===== config.mk =====
export PLATFORM = asap7
export DESIGN_NAME = vga_sync_receiver
export DESIGN_NICKNAME = d
export VERILOG_FILES = /design/src/rtl/vga_sync_receiver.sv
export SDC_FILE = /design/constraint.sdc
export NUM_CORES = 1
export LEC_CHECK = 0
export ABC_AREA = 1
export BUFFER_PORTS_ARGS = -buffer_cell BUFx4_ASAP7_75t_R
export CAP_MARGIN = 20
export CORE_MARGIN = 2
export CORE_UTILIZATION = 43
export CORNER = TC
export CTS_CLUSTER_DIAMETER = 40
export DETAILED_ROUTE_END_ITERATION = 8
export GPL_ROUTABILITY_DRIVEN = 1
export SYNTH_ARGS = -nofsm -noshare
export SYNTH_HDL_FRONTEND = slang
export SYNTH_SLANG_ARGS = --single-unit

===== constraint.sdc =====
# times in ps, capacitances in fF
create_clock -name i_Clk -period 420 [get_ports i_Clk]
set_input_delay 105 -clock i_Clk [delete_from_list [all_inputs] [get_ports i_Clk]]
set_output_delay 105 -clock i_Clk [all_outputs]
set_load 2 [all_outputs]

===== src/rtl/vga_sync_receiver.sv =====
// VGA receive-side timing recovery: rebuilds pixel coordinates from the sync edges,
// checks line/frame lengths and forwards coordinate-tagged active pixels once locked.
//
// state      | meaning
// UNLOCKED   | idle, waiting for a VSync fall to begin checking
// CHECKING   | measuring frames, counting consecutive good ones
// LOCKED     | timing verified, active pixels forwarded
module vga_sync_receiver #(
  parameter int c_VIDEO_WIDTH    = 3,
  parameter int c_TOTAL_COLS     = 800,
  parameter int c_TOTAL_ROWS     = 525,
  parameter int c_ACTIVE_COLS    = 640,
  parameter int c_ACTIVE_ROWS    = 480,
  parameter int c_H_ACTIVE_START = 144,
  parameter int c_V_ACTIVE_START = 35,
  parameter int c_LOCK_FRAMES    = 2
) (
  input  logic                     i_Clk,
  input  logic                     i_Reset,
  input  logic                     i_HSync,
  input  logic                     i_VSync,
  input  logic [c_VIDEO_WIDTH-1:0] i_Red_Video,
  input  logic [c_VIDEO_WIDTH-1:0] i_Grn_Video,
  input  logic [c_VIDEO_WIDTH-1:0] i_Blu_Video,
  output logic                     o_Locked,
  output logic                     o_Active,
  output logic [9:0]               o_Col,
  output logic [9:0]               o_Row,
  output logic [c_VIDEO_WIDTH-1:0] o_Red_Video,
  output logic [c_VIDEO_WIDTH-1:0] o_Grn_Video,
  output logic [c_VIDEO_WIDTH-1:0] o_Blu_Video,
  output logic                     o_Frame_Start
);
  localparam int VW = 3 * c_VIDEO_WIDTH;
  localparam int GW = $clog2(c_LOCK_FRAMES + 1);

  localparam logic [1:0] S_UNLOCKED = 2'd0;
  localparam logic [1:0] S_CHECKING = 2'd1;
  localparam logic [1:0] S_LOCKED   = 2'd2;

  localparam logic [9:0]    CNT_MAX   = 10'h3FF;
  localparam logic [10:0]   LINE_LEN  = 11'(c_TOTAL_COLS);
  localparam logic [9:0]    FRAME_LEN = 10'(c_TOTAL_ROWS);
  localparam logic [9:0]    H_LO      = 10'(c_H_ACTIVE_START);
  localparam logic [10:0]   H_HI      = 11'(c_H_ACTIVE_START + c_ACTIVE_COLS);
  localparam logic [9:0]    V_LO      = 10'(c_V_ACTIVE_START);
  localparam logic [10:0]   V_HI      = 11'(c_V_ACTIVE_START + c_ACTIVE_ROWS);
  localparam logic [GW-1:0] GOOD_LAST = GW'(c_LOCK_FRAMES - 1);

  logic          hs_r1_q, hs_r2_q, vs_r1_q, vs_r2_q;
  logic [VW-1:0] vid_r1_q, vid_r2_q;
  logic [9:0]    h_cnt_q, h_cnt_d;
  logic [9:0]    line_cnt_q, line_cnt_d;
  logic [1:0]    state_q, state_d;
  logic [GW-1:0] good_cnt_q, good_cnt_d;
  logic          hs_seen_q, hs_seen_d;
  logic          frame_bad_q, frame_bad_d;

  logic hs_fall, vs_fall, line_bad, frame_bad;
  logic h_in, v_in, active;

  assign hs_fall = hs_r2_q & ~hs_r1_q;
  assign vs_fall = vs_r2_q & ~vs_r1_q;

  always_comb begin
    h_cnt_d = h_cnt_q;
    if (hs_fall) begin
      h_cnt_d = '0;
    end else if (h_cnt_q != CNT_MAX) begin
      h_cnt_d = h_cnt_q + 10'd1;
    end
  end

  // VSync wins over a coincident HSync fall
  always_comb begin
    line_cnt_d = line_cnt_q;
    if (vs_fall) begin
      line_cnt_d = '0;
    end else if (hs_fall && (line_cnt_q != CNT_MAX)) begin
      line_cnt_d = line_cnt_q + 10'd1;
    end
  end

  // a saturated h_cnt means HSync has gone missing: treat as a bad line
  assign line_bad  = (hs_fall & hs_seen_q & (({1'b0, h_cnt_q} + 11'd1) != LINE_LEN))
                   | (h_cnt_q == CNT_MAX);
  assign frame_bad = vs_fall & ((line_cnt_q != FRAME_LEN) | frame_bad_q | line_bad);

  always_comb begin
    state_d     = state_q;
    good_cnt_d  = good_cnt_q;
    hs_seen_d   = hs_seen_q | hs_fall;
    frame_bad_d = frame_bad_q;
    case (state_q)
      S_UNLOCKED: begin
        hs_seen_d   = 1'b0;
        frame_bad_d = 1'b0;
        good_cnt_d  = '0;
        if (vs_fall) begin
          state_d = S_CHECKING;
        end
      end
      S_CHECKING: begin
        if (vs_fall) begin
          frame_bad_d = 1'b0;
          if (frame_bad) begin
            good_cnt_d = '0;
          end else if (good_cnt_q == GOOD_LAST) begin
            state_d = S_LOCKED;
          end else begin
            good_cnt_d = good_cnt_q + GW'(1);
          end
        end else if (line_bad) begin
          frame_bad_d = 1'b1;
        end
      end
      S_LOCKED: begin
        frame_bad_d = 1'b0;
        if (line_bad || frame_bad) begin
          state_d = S_UNLOCKED;
        end
      end
      default: state_d = S_UNLOCKED;
    endcase
  end

  always_ff @(posedge i_Clk) begin
    if (i_Reset) begin
      hs_r1_q     <= 1'b1;
      hs_r2_q     <= 1'b1;
      vs_r1_q     <= 1'b1;
      vs_r2_q     <= 1'b1;
      vid_r1_q    <= '0;
      vid_r2_q    <= '0;
      h_cnt_q     <= '0;
      line_cnt_q  <= '0;
      state_q     <= S_UNLOCKED;
      good_cnt_q  <= '0;
      hs_seen_q   <= 1'b0;
      frame_bad_q <= 1'b0;
    end else begin
      hs_r1_q     <= i_HSync;
      hs_r2_q     <= hs_r1_q;
      vs_r1_q     <= i_VSync;
      vs_r2_q     <= vs_r1_q;
      vid_r1_q    <= {i_Red_Video, i_Grn_Video, i_Blu_Video};
      vid_r2_q    <= vid_r1_q;
      h_cnt_q     <= h_cnt_d;
      line_cnt_q  <= line_cnt_d;
      state_q     <= state_d;
      good_cnt_q  <= good_cnt_d;
      hs_seen_q   <= hs_seen_d;
      frame_bad_q <= frame_bad_d;
    end
  end

  // counters run one stage behind r1, so they line up with the pixel in r2
  assign h_in   = (h_cnt_q >= H_LO) && ({1'b0, h_cnt_q} < H_HI);
  assign v_in   = (line_cnt_q >= V_LO) && ({1'b0, line_cnt_q} < V_HI);
  assign active = (state_q == S_LOCKED) && h_in && v_in;

  assign o_Locked      = (state_q == S_LOCKED);
  assign o_Active      = active;
  assign o_Col         = active ? (h_cnt_q - H_LO) : '0;
  assign o_Row         = active ? (line_cnt_q - V_LO) : '0;
  assign {o_Red_Video, o_Grn_Video, o_Blu_Video} = active ? vid_r2_q : '0;
  assign o_Frame_Start = active && (h_cnt_q == H_LO) && (line_cnt_q == V_LO);

endmodule


==> results of run 1 <==
==> kinds of logic after synthesis <==
kind of cell	Yosys count	synth area share, %
simple gates	137	35.7
compound gates	48	14.1
flops	48	38.8
buf+inv	47	6.87
xor+xnor	10	4.48
other cells	1	0.121
==> synth_stat cells (2+ instances only) <==
master | n | share of area (%)
AND2x2 | 36 | 8.7
AND3x1 | 12 | 2.9
AND4x1 | 4 | 1.1
AND5x1 | 2 | 0.65
AO21x1 | 12 | 2.9
AOI21x1 | 9 | 2.9
BUFx2 | 5 | 1.0
BUFx3 | 2 | 0.48
DFFHQNx1 | 48 | 39
INVx1 | 37 | 4.5
NAND2x1 | 18 | 4.4
NAND2x2 | 2 | 0.81
NOR2x1 | 46 | 11
NOR2x2 | 6 | 2.4
NOR3x1 | 2 | 0.89
OA211x2 | 4 | 1.3
OA21x2 | 18 | 5.1
OAI21x1 | 4 | 1.3
OR2x2 | 2 | 0.48
OR3x1 | 3 | 0.73
XOR2x2 | 8 | 3.6
==> flip-flops by register name, summed over array words and instances, names as in the netlist <==
register     flops
state_q          2
h_cnt_q         10
hs_seen_q        1
hs_r1_q          1
vs_r2_q          1
line_cnt_q      10
hs_r2_q          1
vid_r1_q         9
good_cnt_q       2
vs_r1_q          1
frame_bad_q      1
vid_r2_q         9
==> power by group through the flow <==
stage | logic [W] | clock network [W] | registers (W)
3_5_place_dp | 0.0000220 | 0 | 0.000147
6_report | 0.0000228 | 0.0000682 | 0.000141
4_1_cts | 0.0000228 | 0.0000695 | 0.000141
5_1_grt | 0.0000241 | 0.0000729 | 0.000141
3_3_place_gp | 0.0000220 | 0 | 0.000147
2_1_floorplan | 0.0000164 | 0 | 0.000147
==> repair_timing <==
| item | 4_1_cts | 5_1_grt |
|---|---|---|
| pin swaps | 12 | 1 |
| cloned | 2 | 0 |
| setup buffers | 4 | 1 |
| setup endpoints to repair | 30 | 30 |
| resized for setup | 58 | 10 |
==> path summary, 6_finish.rpt <==
path | startpoint | to | slack [ps] | depth (start not counted)
max | line_cnt_q[1] | o_Frame_Start | -40 | 10
min | vid_r1_q[1] | vid_r2_q[1] | 43 | 1
max reg2reg | h_cnt_q[2] | state_q[0] | 64 | 12
min reg2reg | vid_r1_q[1] | vid_r2_q[1] | 43 | 1
==> routing by layer <==
| layer | vias up | global-route usage, % |
|---|---|---|
| M1 | 1034 | - |
| M2 | 1204 | 10.1 |
| M3 | 112 | 9.40 |
| M4 | 22 | 1.93 |
| M5 | 0 | 1.20 |
| M6 | 0 | 0 |
| M7 | - | 0 |
==> area by class of cell <==
class	instances	area, sq um
multi-input cells	195	20.3
repair buffers	64	7.32
well taps	66	1.92
flip-flops and latches	48	14.0
inverters	38	1.71
fillers	449	34.8
tie cells	1	0.0437
clock buffers	5	0.365
clock inverters	3	0.335
==> per-stage QoR <==
stage	util (%)	area (sq um)	hold slack, ps	setup slack, ps	TNS, ps
after floorplan	-	36.1	48.5	22.8	0
after global placement	53.0	42.9	49.0	19.0	0
after detailed placement	53.0	42.9	49.1	17.7	0
after CTS	56.3	45.5	43.9	-48.4	-1194
after global routing	56.9	46.0	44.5	-53.0	-1372
final	56.9	46.0	43.2	-40.2	-1004
==> results.yml, run 1 <==
status:
  violations: "setup timing"
  outcome: "complete, but fails checks"
floorplan:
  dieWidth_um: 13.2
  rows: 33
  start_util_pct: 44.6
  ioPinCount: 45
  die_h_um: 13.2
  placeableCoreArea_sq_um: 80.8
  dieArea_sq_um: 173
placement:
  dp_hpwl_um: 533
  place_congestion: 0.542
  place_inst: 405
  io_buffers: 43
detailed_routing:
  routed_wl_um: 667
  wl_m3_um: 320
  m4_length_um: 56
  dr_total_vias: 2372
  routedWlPerCell_um: 1.59
  dr.pass1.iters: 3
  wirelength_m2_um: 271
  drtIter0Drc: 79
  viasPerCell: 5.65
  dr.max_layer_used: "M5"
  drcViolationCount: 0
  ant_nets: 0
final_layout:
  area_delta_synth_final_pct: 27.6
  final_nets: 366
  drive_above_1_share_pct: 45.8
  final_common_cell: "DFFHQNx1"
  n_antenna_cell: 0
  stdcell_count: 420
  final_cell_mix: "DFFHQNx1, NOR2x1, INVx1, AND2x2, BUFx6f"
synth:
  synth_area_sq_um: 36.1
  yosys_most_used_dff: "DFFHQNx1"
  async_reset_ff_share_pct: 0
  synth_seq_area_share_pct: 38.8
  avgSynthCellArea_sq_um: 0.124
  synth_nets: 304
  syn_inst: 291
  ys_warn_count: 1
  synth_cell_types: 32
  ys_ff_latch: 48
timing:
  tightest_slew_ps: 73.5
  rsz0062_at_grt: "yes"
  fin_ws_ps: -40.2
  period_share_pct: 110
  slew_viol_final: 0
  final-hold-violation-count: 0
  slew_headroom_pct: 77.0
  setup_violations: 30
  fin_crit_ps: 460
  fmax_mhz: 2170
  finalClockSkew_ps: 7.61
grt:
  grt_start_max_net_pins: 18
  grt_first_pass_wirelength_um: 1080
  gr-usage-all-layers_pct: 4.67
  grt_overflow_total: 0
  grt_pass1_vias: 2275
setup_path:
  cpPeakStageDelay_ps: 72
  critPathMaxFanout: 8
  cp-start-kind: "register"
  cp_common_cell: "AO21x1"
  endpoint_kind: "primary output"
  critPathTopFamily: "simple AND/OR/NAND/NOR gates"
  worstSetupPathType: "register to primary output"
  cp_num_buf_inv: 3
  cp_slowest_cell: "DFFHQNx1"
  required_ps: 315
  worstPathCellList: "NOR2x2 -> INVx2 -> AND2x4 -> AO21x1 -> AND2x2 -> AO21x1 -> AOI21x1 -> BUFx6f -> AND4x1 -> BUFx4f"
  crit_arrival_ps: 355
power_and_ir_drop:
  p_seq_share_pct: 60.8
  vdd_drop_max_mv: 2.04
  p_int_w: 0.000166
  switching_share_pct: 28.2
  combPwrFrac_pct: 9.8
  p_switching_w: 0.0000654
  finalPower_w: 0.000232
  p_per_area_nw_per_um2: 5040
  leakage_nw: 51.4
  clkPwrFrac_pct: 29.4
min_path:
  hold_class: "register to register"
clock_network:
  cts.reportedPaths.clkPinSlew_ps: 53
  holdBufCountCts: 0
  cts_tree: "built"
  cts_root_buf: "BUFx2"
  clock_path_buffers: 2
  h-tree-depth: 2
  numCtsBuffers: 5
  cts.sinks: 48
  clkLatencyLatePin_ps: 60
job:
  maxCapViolations: 0
No activity file was read; power rests on OpenSTA's default activity.
==> run 2, diff against run 1 <==
--- a/config.mk
+++ b/config.mk
@@ -9,11 +9,12 @@
 export BUFFER_PORTS_ARGS = -buffer_cell BUFx4_ASAP7_75t_R
 export CAP_MARGIN = 20
 export CORE_MARGIN = 2
-export CORE_UTILIZATION = 43
+export CORE_UTILIZATION = 55
 export CORNER = TC
 export CTS_CLUSTER_DIAMETER = 40
 export DETAILED_ROUTE_END_ITERATION = 8
 export GPL_ROUTABILITY_DRIVEN = 1
+export PLACE_DENSITY = 0.79
 export SYNTH_ARGS = -nofsm -noshare
 export SYNTH_HDL_FRONTEND = slang
 export SYNTH_SLANG_ARGS = --single-unit
==> run 2 against run 1 <==
Against the previous run:
- the run still ends with setup timing unresolved
- sequential power is essentially flat
- clock skew shrank 1.3 ps
- critical endpoint is now o_Col[7]
- sequential share of layout area grew 0.090 points
- maximum frequency shrank 0.19%
- largest cell class unchanged
==> results.yml, run 2 (same netlist as run 1, synthesis figures left out) <==
final_layout:
  area_delta_synth_final_pct: 27.3
  n_antenna_cell: 0
  final_common_cell: "DFFHQNx1"
  final_nets: 365
  final_cell_mix: "DFFHQNx1, INVx1, NOR2x1, AND2x2"
  drive_above_1_share_pct: 47.0
  largestRegisters: "h_cnt_q x10, line_cnt_q x10"
grt:
  grt_pass1_vias: 2379
  grt_first_pass_wirelength_um: 1080
  grt_overflow_total: 0
  gr-usage-all-layers_pct: 5.59
  grt_start_max_net_pins: 17
power_and_ir_drop:
  leakage_nw: 51.4
  vdd_drop_max_mv: 2.01
  p_per_area_nw_per_um2: 5480
  finalPower_w: 0.000252
setup_path:
  required_ps: 315
  worstSetupPathType: "register to primary output"
  endpoint_kind: "primary output"
  cp-start-kind: "register"
  crit_arrival_ps: 356
  critPathMaxFanout: 7
job:
  maxCapViolations: 0
detailed_routing:
  wirelength_m2_um: 266
  drtIter0Drc: 36
  routedWlPerCell_um: 1.65
  ant_nets: 0
  drcViolationCount: 0
  routed_wl_um: 677
  m4_length_um: 60
  wl_m3_um: 328
  viasPerCell: 6.03
  dr.pass1.iters: 2
  dr_total_vias: 2480
clock_network:
  h-tree-depth: 2
  clkLatencyLatePin_ps: 59
  cts_tree: "built"
  cts_root_buf: "BUFx2"
  numCtsBuffers: 5
  cts.reportedPaths.clkPinSlew_ps: 49
  holdBufCountCts: 0
  clock_path_buffers: 2
  cts.sinks: 48
timing:
  slew_headroom_pct: 76.0
  setup_violations: 30
  period_share_pct: 110
  rsz0062_at_grt: "yes"
  final-hold-violation-count: 0
  finalClockSkew_ps: 6.34
  fmax_mhz: 2170
  slew_viol_final: 0
  fin_ws_ps: -41.0
  fin_crit_ps: 461
  tightest_slew_ps: 76.7
floorplan:
  placeableCoreArea_sq_um: 63.0
  rows: 29
  start_util_pct: 57.3
  die_h_um: 12.1
  dieArea_sq_um: 146
  dieWidth_um: 12.1
  ioPinCount: 45
placement:
  place_congestion: 0.589
  io_buffers: 43
  dp_hpwl_um: 519
  pre_cts_slack_ps: 3.76
min_path:
  hold_class: "register to register"
status:
  outcome: "complete, but fails checks"
  violations: "setup timing"
-- run 2: worst paths after layout --
| kind | from | endpoint | slack [ps] | depth (start not counted) |
|---|---|---|---|---|
| setup / recovery | line_cnt_q[1] | o_Col[7] | -41 | 10 |
| hold / removal | vid_r1_q[8] | vid_r2_q[8] | 43 | 1 |
| setup reg to reg | h_cnt_q[2] | state_q[0] | 64 | 12 |
| hold reg to reg | vid_r1_q[8] | vid_r2_q[8] | 43 | 1 |
-- run 2: cell type report --
type	count	area (sq um)
Clock buffer	6	0.802
Tie cell	1	0.0437
Timing Repair Buffer	63	7.16
Multi-Input combinational cell	195	20.3
Sequential cell	48	14.0
Fill cell	328	17.1
Tap cell	58	1.69
Inverter	38	1.71
Clock inverter	2	0.190
-- run 2: stage by stage --
stage          setup TNS, ps  instances  hold slack (ps)  utilization [%]  area [sq um]
2_1_floorplan              0        291             48.5                -          36.1
3_3_place_gp               0        393             48.8             67.0          42.2
3_5_place_dp               0        393             49.5             67.0          42.2
4_1_cts                 -882        409             44.8             71.5          45.0
5_1_grt                -1352        411             44.8             72.9          45.9
6_report                -965        411             43.2             72.9          45.9
-- run 2: timing repair --
action | CTS | global route
gates resized for setup | 43 | 21
setup buffers | 7 | 2
endpoints found under the setup margin | 30 | 30
gates cloned | 1 | 0
pin swaps | 6 | 2
-- run 2: power by group --
group / total [W] / internal, W / switching (W)
Combinational: 0.0000225 / 0.0000110 / 0.0000114
Sequential: 0.000141 / 0.000138 / 0.00000362
Clock: 0.0000877 / 0.0000386 / 0.0000491
-- run 2: critical path: stages, from the launching register on --
cell and delay, ps:
DFFHQNx1 71, NOR2x2 17, INVx2 11, AND2x4 21, AO21x1 23, AND2x2 23, AO21x1 24, AOI21x1 23
BUFx3 31, AND3x1 30, BUFx4f 20
-- run 2: routing by layer --
metal | track usage, % | share of wire [%] | up-vias
M3 | 11.1 | 48 | 118
M1 | - | - | 1032
M2 | 11.9 | 39 | 1301
M4 | 2.33 | 8.9 | 29
M5 | 1.79 | 3.1 | 0
M7 | 0 | 0 | -
M6 | 0 | 0 | 0
==> run 3, diff against run 2 <==
--- a/config.mk
+++ b/config.mk
@@ -9,12 +9,11 @@
 export BUFFER_PORTS_ARGS = -buffer_cell BUFx4_ASAP7_75t_R
 export CAP_MARGIN = 20
 export CORE_MARGIN = 2
-export CORE_UTILIZATION = 55
+export CORE_UTILIZATION = 34
 export CORNER = TC
 export CTS_CLUSTER_DIAMETER = 40
 export DETAILED_ROUTE_END_ITERATION = 8
 export GPL_ROUTABILITY_DRIVEN = 1
-export PLACE_DENSITY = 0.79
 export SYNTH_ARGS = -nofsm -noshare
 export SYNTH_HDL_FRONTEND = slang
 export SYNTH_SLANG_ARGS = --single-unit
==> constraint.sdc (replaced) <==
# times in ps, capacitances in fF
create_clock -name i_Clk -period 460 [get_ports i_Clk]
set_input_delay 115 -clock i_Clk [delete_from_list [all_inputs] [get_ports i_Clk]]
set_output_delay 115 -clock i_Clk [all_outputs]
set_load 2 [all_outputs]
==> run 3 against run 2 <==
Against the previous run:
- sequential cell count is the same
- register-to-register slack gained 21 ps
- the flow still finishes with violations (setup timing)
- clock power shrank 33%
- largest cell class unchanged
- critical path type unchanged
- combinational power shrank 11%
- largest power group unchanged
- worst hold slack gained 2.8 ps
==> results.yml, run 3 (same netlist as run 1, synthesis figures left out) <==
status:
  outcome: "complete, but fails checks"
  violations: "setup timing"
timing:
  holdWs_ps: 46.1
  rsz0062_at_grt: "yes"
  slew_viol_final: 0
  fin_crit_ps: 476
  period_share_pct: 104
  setup_violations: 29
  fmax_mhz: 2100
  fin_ws_ps: -16.3
  slew_headroom_pct: 63.3
  tightest_slew_ps: 117
  final-hold-violation-count: 0
  finalClockSkew_ps: 8.80
setup_path:
  cp_common_cell: "AND2x4"
  required_ps: 345
  cp_slowest_cell: "DFFHQNx1"
  cp-start-kind: "register"
  cpPeakStageDelay_ps: 69
  critPathMaxFanout: 8
  crit_arrival_ps: 361
  worstSetupPathType: "register to primary output"
  worstPathCellList: "AND2x2 -> AND2x4 -> AO21x2 -> AND2x4 -> AO21x1 -> AOI21x1 -> BUFx6f -> AND4x1 -> BUFx4f"
  endpoint_kind: "primary output"
placement:
  io_buffers: 43
  place_congestion: 0.547
  dp_hpwl_um: 536
  pre_cts_slack_ps: 15.2
clock_network:
  cts_root_buf: "BUFx2"
  clock_path_buffers: 2
  cts.reportedPaths.clkPinSlew_ps: 53
  numCtsBuffers: 5
  holdBufCountCts: 0
  cts.sinks: 48
  clkLatencyLatePin_ps: 61
  h-tree-depth: 2
  cts_tree: "built"
final_layout:
  final_cell_mix: "DFFHQNx1, NOR2x1, INVx1, AND2x2, BUFx6f"
  layout.area.seq_sq_um: 14.0
  fill_cells: 515
  final_nets: 360
  largestRegisters: "h_cnt_q x10, line_cnt_q x10"
  n_antenna_cell: 0
  area_delta_synth_final_pct: 27.8
  drive_above_1_share_pct: 44.8
  final_common_cell: "DFFHQNx1"
  multi_input_area_sq_um: 20.5
floorplan:
  placeableCoreArea_sq_um: 102
  dieWidth_um: 14.3
  rows: 37
  start_util_pct: 35.4
  dieArea_sq_um: 205
  die_h_um: 14.3
  ioPinCount: 45
power_and_ir_drop:
  leakage_nw: 51.3
  finalPower_w: 0.000208
  p_per_area_nw_per_um2: 4520
  vdd_drop_max_mv: 1.42
job:
  maxCapViolations: 0
grt:
  grt_first_pass_wirelength_um: 1120
  gr-usage-all-layers_pct: 4.11
  grt_pass1_vias: 2324
  grt_start_max_net_pins: 17
  grt_overflow_total: 0
detailed_routing:
  ant_nets: 0
  drcViolationCount: 0
  routed_wl_um: 687
  dr.pass1.iters: 2
  dr_total_vias: 2376
  viasPerCell: 5.63
  drtIter0Drc: 8
  routedWlPerCell_um: 1.63
min_path:
  hold_class: "register to register"
==> run 3: cell types whose count changed in the layout (fill, tap and decap cells not counted), moves of 2 or more <==
cell / change
AND2x2: -7
AND2x4: +7
BUFx3: -6
BUFx4: -6
BUFx4f: +5
BUFx6f: +2
NOR2x1: +5
NOR2x2: -5
==> run 3: timing repair <==
action,4_1_cts,5_1_grt
setup buffers,6,2
setup endpoints to repair,30,30
pin swaps,8,6
resized for setup,56,18
cloned,2,0
==> run 3: through the flow <==
step | instances | TNS [ps] | cell area (sq um) | util [%]
3_3_place_gp | 404 | 0 | 42.3 | 41.5
6_report | 422 | -221 | 46.1 | 45.2
3_5_place_dp | 404 | 0 | 42.3 | 41.5
2_1_floorplan | 291 | 0 | 36.1 | -
4_1_cts | 420 | -220 | 45.2 | 44.3
5_1_grt | 422 | -529 | 46.1 | 45.2
==> run 3: path summary, 6_finish.rpt <==
path	from	to	slack, ps	depth (start not counted)
max	line_cnt_q[3]	o_Frame_Start	-16	9
max reg2reg	line_cnt_q[1]	line_cnt_q[5]	85	13
min	vid_r1_q[5]	vid_r2_q[5]	46	1
min reg2reg	vid_r1_q[5]	vid_r2_q[5]	46	1
==> run 3: power breakdown <==
part           switching [W]  internal, W
sequential        0.00000315     0.000126
combinational      0.0000104   0.00000962
clock              0.0000443    0.0000148
==> run 3: worst max-delay path: cells and delay by family, from the launching register on <==
family                 cells  cell delay, ps
AOI/OAI and AO/OA          3              77
and+or+nand+nor            4             103
DFF                        1              69
buffers and inverters      2              50
==> run 3: cell type report <==
type                            count  area share (%)
Inverter                           38            3.70
Sequential cell                    48            30.4
Timing Repair Buffer               58            15.0
Clock inverter                      3            1.01
Multi-Input combinational cell    195            44.4
Clock buffer                        5           0.791
Tap cell                           74            4.68
Tie cell                            1          0.0949
==> run 3: metal layers <==
metal / global-route usage, % / vias to the layer above / wire (um)
M1: - / 1022 / -
M2: 8.55 / 1231 / 286
M3: 8.11 / 99 / 319
M4: 2.40 / 24 / 65
M5: 0.949 / 0 / 14
M6: 0 / 0 / 0
M7: 0 / - / 0
